==> src/rtl/regfile_wb_arbiter.sv <==
// Register-file write-port arbiter between pipeline writeback (port 0) and a long-latency unit (port 1).
// Also holds the pending-write scoreboard that decode uses to stall on outstanding port-1 results.
module regfile_wb_arbiter #(
  parameter int STARVE_MAX = 4
) (
  input  logic        clk,
  input  logic        rst,

  input  logic        p0_valid,
  output logic        p0_ready,
  input  logic [4:0]  p0_rdc,
  input  logic [31:0] p0_data,

  input  logic        p1_valid,
  output logic        p1_ready,
  input  logic [4:0]  p1_rdc,
  input  logic [31:0] p1_data,

  input  logic        iss_valid,
  output logic        iss_ready,
  input  logic [4:0]  iss_rdc,

  input  logic [4:0]  q_rsc,
  input  logic [4:0]  q_rtc,
  output logic        busy_rs,
  output logic        busy_rt,

  output logic        rf_we,
  output logic [4:0]  rf_rdc,
  output logic [31:0] rf_rd,
  output logic [5:0]  pend_cnt
);

  localparam logic [3:0] STARVE_LIM = 4'(STARVE_MAX);

  logic [3:0]  wait_cnt_q, wait_cnt_d;
  logic [31:0] pend_q, pend_d;
  logic [5:0]  pend_cnt_q;
  logic        rf_we_q;
  logic [4:0]  rf_rdc_q;
  logic [31:0] rf_rd_q;

  logic force1;
  logic p0_acc;
  logic p1_acc;
  logic iss_acc;

  function automatic logic [5:0] popcount32(input logic [31:0] v);
    logic [5:0] cnt;
    cnt = 6'd0;
    for (int i = 0; i < 32; i++) begin
      cnt = cnt + 6'(v[i]);
    end
    return cnt;
  endfunction

  // Handshakes: port 0 wins unless port 1 has waited STARVE_MAX cycles.
  assign force1    = (wait_cnt_q == STARVE_LIM);
  assign p0_ready  = !force1;
  assign p1_ready  = force1 | !p0_valid;
  assign iss_ready = !pend_q[iss_rdc] | (iss_rdc == 5'd0);

  // Nothing is accepted while reset is asserted, even if a ready is high.
  assign p0_acc  = p0_valid  & p0_ready  & !rst;
  assign p1_acc  = p1_valid  & p1_ready  & !rst;
  assign iss_acc = iss_valid & iss_ready & !rst;

  assign busy_rs  = pend_q[q_rsc];
  assign busy_rt  = pend_q[q_rtc];
  assign pend_cnt = pend_cnt_q;
  assign rf_we    = rf_we_q;
  assign rf_rdc   = rf_rdc_q;
  assign rf_rd    = rf_rd_q;

  always_comb begin
    wait_cnt_d = wait_cnt_q;
    if (!p1_valid || p1_acc) begin
      wait_cnt_d = 4'd0;
    end else if (wait_cnt_q != STARVE_LIM) begin
      wait_cnt_d = wait_cnt_q + 4'd1;
    end
  end

  // Clear first, then set: a new issue supersedes a retiring write to the same register.
  always_comb begin
    pend_d = pend_q;
    if (p1_acc) begin
      pend_d[p1_rdc] = 1'b0;
    end
    if (iss_acc && (iss_rdc != 5'd0)) begin
      pend_d[iss_rdc] = 1'b1;
    end
    pend_d[0] = 1'b0;
  end

  always_ff @(posedge clk) begin
    if (rst) begin
      wait_cnt_q <= 4'd0;
      pend_q     <= 32'd0;
      pend_cnt_q <= 6'd0;
    end else begin
      wait_cnt_q <= wait_cnt_d;
      pend_q     <= pend_d;
      pend_cnt_q <= popcount32(pend_d);
    end
  end

  // Registered write port; index/data hold when idle, r0 writes are suppressed.
  always_ff @(posedge clk) begin
    if (rst) begin
      rf_we_q  <= 1'b0;
      rf_rdc_q <= 5'd0;
      rf_rd_q  <= 32'd0;
    end else if (p0_acc) begin
      rf_we_q  <= (p0_rdc != 5'd0);
      rf_rdc_q <= p0_rdc;
      rf_rd_q  <= p0_data;
    end else if (p1_acc) begin
      rf_we_q  <= (p1_rdc != 5'd0);
      rf_rdc_q <= p1_rdc;
      rf_rd_q  <= p1_data;
    end else begin
      rf_we_q  <= 1'b0;
    end
  end

endmodule

==> config.mk <==
export PLATFORM = asap7
export DESIGN_NAME = regfile_wb_arbiter
export DESIGN_NICKNAME = d
export VERILOG_FILES = /design/src/rtl/regfile_wb_arbiter.sv
export SDC_FILE = /design/constraint.sdc
export NUM_CORES = 1
export LEC_CHECK = 0
export BUFFER_PORTS_ARGS = -buffer_cell BUFx2_ASAP7_75t_R
export CAP_MARGIN = 20
export CORE_ASPECT_RATIO = 0.8
export CORE_MARGIN = 1
export CORE_UTILIZATION = 40
export CORNER = WC
export DETAILED_ROUTE_END_ITERATION = 10
export PLACE_DENSITY_LB_ADDON = 0.12
export SYNTH_ARGS = -nofsm -noshare
export SYNTH_HDL_FRONTEND = slang
export SYNTH_SLANG_ARGS = --single-unit
export TNS_END_PERCENT = 1
==> constraint.sdc <==
# times in ps, capacitances in fF
create_clock -name clk -period 2340 [get_ports clk]
set_input_delay 585 -clock clk [delete_from_list [all_inputs] [get_ports clk]]
set_output_delay 585 -clock clk [all_outputs]
set_load 1 [all_outputs]
==> flow_metrics.env, run 1 <==
export IMPL_cts_tree="built"
export IMPL_switching_power_mw=0.0215
export IMPL_grt_pass1_wl_um=3380
export IMPL_synth_cell_types=35
export IMPL_place_area_um2=94.3
export IMPL_setup_tns_ps=0
export IMPL_finalCritPeriodShare_pct=84.7
export IMPL_ant_nets=0
export IMPL_worstPathRequired_ps=2412
export IMPL_cts_htree_levels=3
export IMPL_rows=48
export IMPL_holdBufCountCts=0
export IMPL_rsz0062_at_grt="false"
export IMPL_p_clk_share_pct=30.0
export IMPL_swShare_pct=28.0
export IMPL_cts_sinks=78
export IMPL_start_util_pct=41.2
export IMPL_dr_pass1_iters=4
export IMPL_seq_area_frac_synth_pct=25.7
export IMPL_io_pins=143
export IMPL_die_x_um=18.6
export IMPL_critPathLaunchType="input pin"
export IMPL_multi_input_area_um2=51.7
export IMPL_syn_inst=794
export IMPL_post_synth_fa_ha_maj_area_fraction_pct=5.83
export IMPL_drt_iter0_markers=244
export IMPL_clkLatencyLatePin_ps=95
export IMPL_hold_depth=2
export IMPL_status="complete, no violations"
export IMPL_cp_arrival_ps=2055
export IMPL_num_antenna_cells=0
export IMPL_ir_drop_mv=0.436
export IMPL_fmax_mhz=504
export IMPL_layout_nets=976
export IMPL_cts_root_buf="BUFx4"
export IMPL_cap_violations=0
export IMPL_synth_area_um2=88.5
export IMPL_syn_to_final_growth_pct=8.76
export IMPL_grt_use_total_pct=9.35
export IMPL_final_cell_mix="BUFx2 (147), INVx1 (140), OA211x2 (118)"
export IMPL_internal_power_mw=0.0540
export IMPL_worstHoldPathType="reg2reg"
export IMPL_wirelength_um=2200
export IMPL_fillers=1161
export IMPL_dp_hpwl_um=1720
export IMPL_grt_max_degree=86
export IMPL_final_common_cell="BUFx2"
export IMPL_design_area_um2=96.3
export IMPL_coreArea_um2=215
export IMPL_synth_fp_nets=912
export IMPL_p_per_area_nw_per_um2=796
export IMPL_crit_fanout=36
export IMPL_cellLeakagePower_nw=1190
export IMPL_grt_ovfl_total=0
export IMPL_yosys_area_share_xor_xnor_pct=1.27
export IMPL_cts_resized=0
export IMPL_synth_compound_area_share_pct=29.0
export IMPL_cts_made_buffers=9
export IMPL_synth_comb_area_leader="compound AO/OA/AOI/OAI gates"
export IMPL_tightest_slew_ps=271
export IMPL_pwr_share_seq_pct=43.7
export IMPL_criticalPathCategory="in2reg"
export IMPL_wire_per_inst_um=2.29
export IMPL_p_comb_share_pct=26.2
export IMPL_wl_m3_um=973
export IMPL_die_area_um2=285
export IMPL_postCtsSetupRepairBufs=0
export IMPL_grt_pass1_vias=6670
export IMPL_slew_headroom_pct=15.4
export IMPL_ys_warn_count=1
export IMPL_ys_ff_latch=78
export IMPL_syn_area_per_cell_um2=0.112
export IMPL_yosys_area_share_simple_pct=22.2
export IMPL_whs_ps=104
export IMPL_vias=7062
export IMPL_finClkSkew_ps=6.89
export IMPL_finalSetupViolations=0
export IMPL_final_max_slew_viol_count=0
export IMPL_totalPowerFinal_mw=0.0767
export IMPL_gp_congestion=0.632
export IMPL_fin_crit_ps=1983
export IMPL_r2r_cells=24
export IMPL_cts_buffer_depth=2
export IMPL_seq_area_um2=22.7
export IMPL_viasPerCell=7.36
export IMPL_die_h_um=15.3
export IMPL_post_route_drc_count=0
export IMPL_post_layout_nonfiller_instances=959
export IMPL_wirelength_m2_um=861
export IMPL_finalHoldViolCount=0
export IMPL_worst_setup_path_end_kind="flip-flop"
export IMPL_clk_pin_slew_ps=37
export IMPL_drive_gt1_share_pct=41.4
export IMPL_dr_wl_m4_um=243
export IMPL_dp_cells=943
export IMPL_portBuffers=141
-- final cells by class --
type                    instances  share of cell area, %
flip-flops and latches         78                   23.6
clock buffers                  15                   2.01
multi-input cells             478                   53.6
clock inverters                 1                 0.0757
tie cells                       1                 0.0454
repair buffers                146                   11.1
well taps                      96                   2.91
inverters                     144                   6.63
-- critical path: stages --
cell     delay, ps
BUFx2          105
INVx1           61
OAI21x1         27
AO21x1          37
AOI22x1         22
NAND2x1        130
OA21x2          81
FAx1           101
FAx1           125
FAx1           104
INVx1           31
FAx1            69
INVx1           27
FAx1            82
INVx1           26
FAx1            70
INVx1           26
FAx1            48
FAx1            53
FAx1            51
XNOR2x2         70
XNOR2x2         40
XNOR2x2         43
AND2x2          28
-- synthesized netlist by cell type (all sizes together) --
| master | n | area [µm²] |
|---|---|---|
| NOR2 | 14 | 1.34 |
| AO21 | 41 | 3.59 |
| DFFHQN | 78 | 22.7 |
| OR4 | 4 | 0.408 |
| AND2 | 23 | 2.07 |
| XOR2 | 2 | 0.321 |
| NOR3 | 2 | 0.321 |
| AOI21 | 7 | 0.816 |
| NAND2 | 107 | 9.36 |
| INV | 144 | 6.37 |
| OR2 | 4 | 0.350 |
| AOI22 | 1 | 0.146 |
| MAJ | 2 | 0.262 |
| AND4 | 9 | 0.919 |
| AO32 | 2 | 0.233 |
| OAI22 | 21 | 3.06 |
| OR3 | 21 | 1.84 |
| XNOR2 | 5 | 0.802 |
| FA | 24 | 4.90 |
| TIELO | 1 | 0.0437 |
| OA21 | 33 | 3.37 |
| BUF | 93 | 7.73 |
| AND3 | 30 | 2.86 |
| OAI21 | 6 | 0.700 |
| OR5 | 2 | 0.233 |
| OA211 | 118 | 13.8 |
-- power by group through the flow --
stage / Sequential (mW) / Clock, mW / Combinational (mW)
after floorplan: 0.0346 / 0 / 0.0165
after global placement: 0.0347 / 0 / 0.0199
after detailed placement: 0.0347 / 0 / 0.0201
after CTS: 0.0335 / 0.0234 / 0.0202
after global routing: 0.0336 / 0.0243 / 0.0211
final: 0.0335 / 0.0230 / 0.0201
-- path summary, 6_finish.rpt --
| check | start | slack [ps] | to |
|---|---|---|---|
| max | iss_rdc[0] | 357 | pend_cnt[3] |
| min | pend_q[2] | 104 | pend_q[2] |
| max reg2reg | wait_cnt_q[0] | 827 | pend_cnt[3] |
| min reg2reg | pend_q[2] | 104 | pend_q[2] |
-- cells by family after synthesis --
| group | after synthesis |
|---|---|
| buffers and inverters | 237 |
| AOI/OAI and AO/OA | 229 |
| other | 1 |
| and+or+nand+nor | 216 |
| xor gates and xnor gates | 7 |
| adders and majority gates | 26 |
| DFF | 78 |
-- per-stage QoR --
step	worst slack, ps	utilization [%]
finish	357	44.8
global route	288	44.8
CTS	361	44.8
detailed placement	259	43.9
global placement	295	43.9
floorplan	465	-
-- registers in the layout, summed over array words and instances (netlist names) --
register    flops
rf_rd          32
pend_cnt        5
pend_q         31
rf_we           1
rf_rdc          5
wait_cnt_q      4
-- per-layer routing --
layer | global-route usage, % | vias to the layer above | share of wire, %
M1 | - | 2686 | -
M2 | 22.3 | 3748 | 39
M3 | 17.0 | 520 | 44
M4 | 3.25 | 108 | 11
M5 | 3.34 | 0 | 5.4
M6 | 0 | 0 | 0
M7 | 0 | - | 0
Power figures use the tool's default switching activity.
==> inputs of run 2 (changes only) <==
--- a/config.mk
+++ b/config.mk
@@ -5,6 +5,7 @@
 export SDC_FILE = /design/constraint.sdc
 export NUM_CORES = 1
 export LEC_CHECK = 0
+export ABC_AREA = 1
 export BUFFER_PORTS_ARGS = -buffer_cell BUFx2_ASAP7_75t_R
 export CAP_MARGIN = 20
 export CORE_ASPECT_RATIO = 0.8
==> constraint.sdc (replaced) <==
# times in ps, capacitances in fF
create_clock -name clk -period 1791 [get_ports clk]
set_input_delay 447.75 -clock clk [delete_from_list [all_inputs] [get_ports clk]]
set_output_delay 447.75 -clock clk [all_outputs]
set_load 1 [all_outputs]
==> run 2 against run 1 <==
First-iteration DRC count fell by 41%. Sequential share of layout area is 3.1 points lower. Total power rose by 43%. Worst hold slack lost 2.3 ps. Utilization up 1.1 points. Non-clock buffer count is 14 higher. Sequential power grew 32%. Wire length is 7.8% higher. Via count rose by 1.7%. Critical path type unchanged. Largest cell class unchanged.
==> flow_metrics.env, run 2 <==
export IMPL_status="complete, no violations"
export IMPL_p_per_area_nw_per_um2=993
export IMPL_layout_nets=1044
export IMPL_worstPathRequired_ps=1861
export IMPL_cts_resized=0
export IMPL_dr_wl_m4_um=176
export IMPL_criticalPathCategory="in2reg"
export IMPL_rsz0062_at_grt="false"
export IMPL_async_reset_ff_share_pct=0
export IMPL_yosysTopAreaCellShare_pct=23.1
export IMPL_worstHoldPathType="reg2reg"
export IMPL_postCtsSetupRepairBufs=0
export IMPL_critPathLaunchType="input pin"
export IMPL_grt_ovfl_total=0
export IMPL_netlist_top_cells_area="DFFHQNx1 (23%), AOI21x1 (9.8%), OA21x2 (7.3%)"
export IMPL_dr_pass1_iters=4
export IMPL_dp_hpwl_um=1880
export IMPL_cts_htree_levels=3
export IMPL_finalCritPeriodShare_pct=93.3
export IMPL_io_pins=143
export IMPL_coreArea_um2=241
export IMPL_timing_rr_end="pend_cnt[3]"
export IMPL_post_route_drc_count=0
export IMPL_cellLeakagePower_nw=1370
export IMPL_swShare_pct=29.0
export IMPL_synth_area_um2=98.4
export IMPL_start_util_pct=40.9
export IMPL_grt_pass1_vias=6683
export IMPL_critPathCapture="pend_cnt[3]"
export IMPL_num_antenna_cells=0
export IMPL_fin_crit_ps=1671
export IMPL_cts_made_buffers=9
export IMPL_die_area_um2=313
export IMPL_drive_gt1_share_pct=37.1
export IMPL_vias=7182
export IMPL_grt_max_degree=54
export IMPL_p_comb_share_pct=25.5
export IMPL_regToRegSetupSlack_ps=410
export IMPL_r2r_cells=22
export IMPL_cts_buffer_depth=2
export IMPL_ant_nets=0
export IMPL_cap_violations=0
export IMPL_hold_start="wait_cnt_q[0]"
export IMPL_clk_pin_slew_ps=42
export IMPL_wl_m3_um=997
export IMPL_yosysMostFrequentCell="INVx1"
export IMPL_viasPerCell=6.95
export IMPL_cp_startpoint="iss_rdc[0]"
export IMPL_finClkSkew_ps=6.71
export IMPL_slew_headroom_pct=20.9
export IMPL_seq_area_frac_synth_pct=23.1
export IMPL_synth_fp_nets=925
export IMPL_p_clk_share_pct=34.3
export IMPL_syn_area_per_cell_um2=0.122
export IMPL_cts_sinks=78
export IMPL_die_h_um=16.0
export IMPL_yosys_area_top_type="DFFHQNx1"
export IMPL_grt_pass1_wl_um=3640
export IMPL_synth_cell_types=34
export IMPL_wire_per_inst_um=2.29
export IMPL_routed_top_layer="M5"
export IMPL_wirelength_um=2370
export IMPL_fmax_mhz=598
export IMPL_largest_reg_flops=32
export IMPL_ys_warn_count=1
export IMPL_switching_power_mw=0.0318
export IMPL_wirelength_m2_um=1090
export IMPL_cp_arrival_ps=1741
export IMPL_cts_root_buf="BUFx4"
export IMPL_finalSetupViolations=0
export IMPL_cts_tree="built"
export IMPL_crit_fanout=17
export IMPL_ys_ff_latch=78
export IMPL_whs_ps=101
export IMPL_setup_tns_ps=0
export IMPL_final_cell_mix="BUFx2 (149), INVx1 (120), AOI21x1 (83)"
export IMPL_grt_use_total_pct=9.28
export IMPL_r2r_start="wait_cnt_q[0]"
export IMPL_final_common_cell="BUFx2"
export IMPL_tightest_slew_ps=253
export IMPL_holdBufCountCts=0
export IMPL_drt_iter0_markers=144
export IMPL_internal_power_mw=0.0766
export IMPL_final_max_slew_viol_count=0
export IMPL_finalHoldViolCount=0
export IMPL_portBuffers=141
export IMPL_worst_setup_path_end_kind="flip-flop"
export IMPL_die_x_um=19.5
export IMPL_rows=51
export IMPL_gp_congestion=0.588
export IMPL_ir_drop_mv=0.380
export IMPL_yosys_most_used_dff="DFFHQNx1"
export IMPL_clkLatencyLatePin_ps=96
export IMPL_syn_inst=807
export IMPL_synthTopCellsByCount="INVx1 (120), AOI21x1 (83), DFFHQNx1 (78)"
export IMPL_pwr_share_seq_pct=40.2
export IMPL_syn_to_final_growth_pct=12.4
[run 2: power by group through the flow]
stage	sequential [mW]	combinational (mW)	clock (mW)
detailed placement	0.0459	0.0282	0
floorplan	0.0457	0.0219	0
finish	0.0442	0.0280	0.0376
global route	0.0443	0.0295	0.0395
CTS	0.0442	0.0282	0.0382
global placement	0.0458	0.0282	0
[run 2: through the flow]
stage	utilization, %	cell area, µm²	instances	power (mW)	setup slack [ps]
global route	45.9	111	1033	0.113	47.1
floorplan	-	98.4	807	0.0676	171
global placement	44.8	108	1017	0.0741	26.1
finish	45.9	111	1033	0.110	120
detailed placement	44.8	108	1017	0.0740	15.9
CTS	45.9	111	1033	0.111	120
[run 2: area by class of cell]
class / count / area (µm²)
Inverter: 122 / 5.45
Fill cell: 1322 / 130
Sequential cell: 78 / 22.7
Tie cell: 1 / 0.0437
Clock inverter: 3 / 0.306
Clock buffer: 13 / 2.30
Timing Repair Buffer: 160 / 12.2
Multi-Input combinational cell: 554 / 64.6
Tap cell: 102 / 2.97
[run 2: worst min-delay path by stage]
stage	to	slack [ps]	cells after the start
after global placement	wait_cnt_q[0]	102	1
after detailed placement	wait_cnt_q[2]	102	2
after global routing	wait_cnt_q[0]	105	1
after CTS	wait_cnt_q[0]	102	1
after floorplan	wait_cnt_q[0]	96	1
final	wait_cnt_q[0]	101	1
[run 2: routing by layer]
| metal | GRT usage (%) | up-vias |
|---|---|---|
| M1 | - | 2814 |
| M2 | 24.2 | 3891 |
| M3 | 15.8 | 373 |
| M4 | 2.56 | 104 |
| M5 | 3.00 | 0 |
| M6 | 0 | 0 |
| M7 | 0 | - |
[run 2: critical path, cell delays in order]
cell     delay (ps)
BUFx2            36
BUFx6f           51
NOR2x1           27
OAI21x1          26
AOI21x1          21
NOR2x1           23
NAND2x1          22
NOR2x2           69
NAND3x1          41
AND2x4           42
FAx1            139
FAx1            133
FAx1             99
INVx1            31
FAx1             69
INVx1            27
FAx1             82
INVx1            26
FAx1             69
INVx1            27
FAx1             48
FAx1             53
FAx1             50
XOR2x2           54
NOR2x1           15
[run 2: logic make-up (layout without fill, tap and decap cells)]
| logic type | after synthesis | in the layout | share of synthesized area, % |
|---|---|---|---|
| compound gates | 299 | 299 | 32.6 |
| xor+xnor | 6 | 6 | 0.978 |
| fa+ha+maj | 26 | 26 | 5.24 |
| buf+inv | 174 | 298 | 11.2 |
| flops | 78 | 78 | 23.1 |
| other cells | 1 | 1 | 0.0444 |
| simple gates | 223 | 223 | 26.8 |
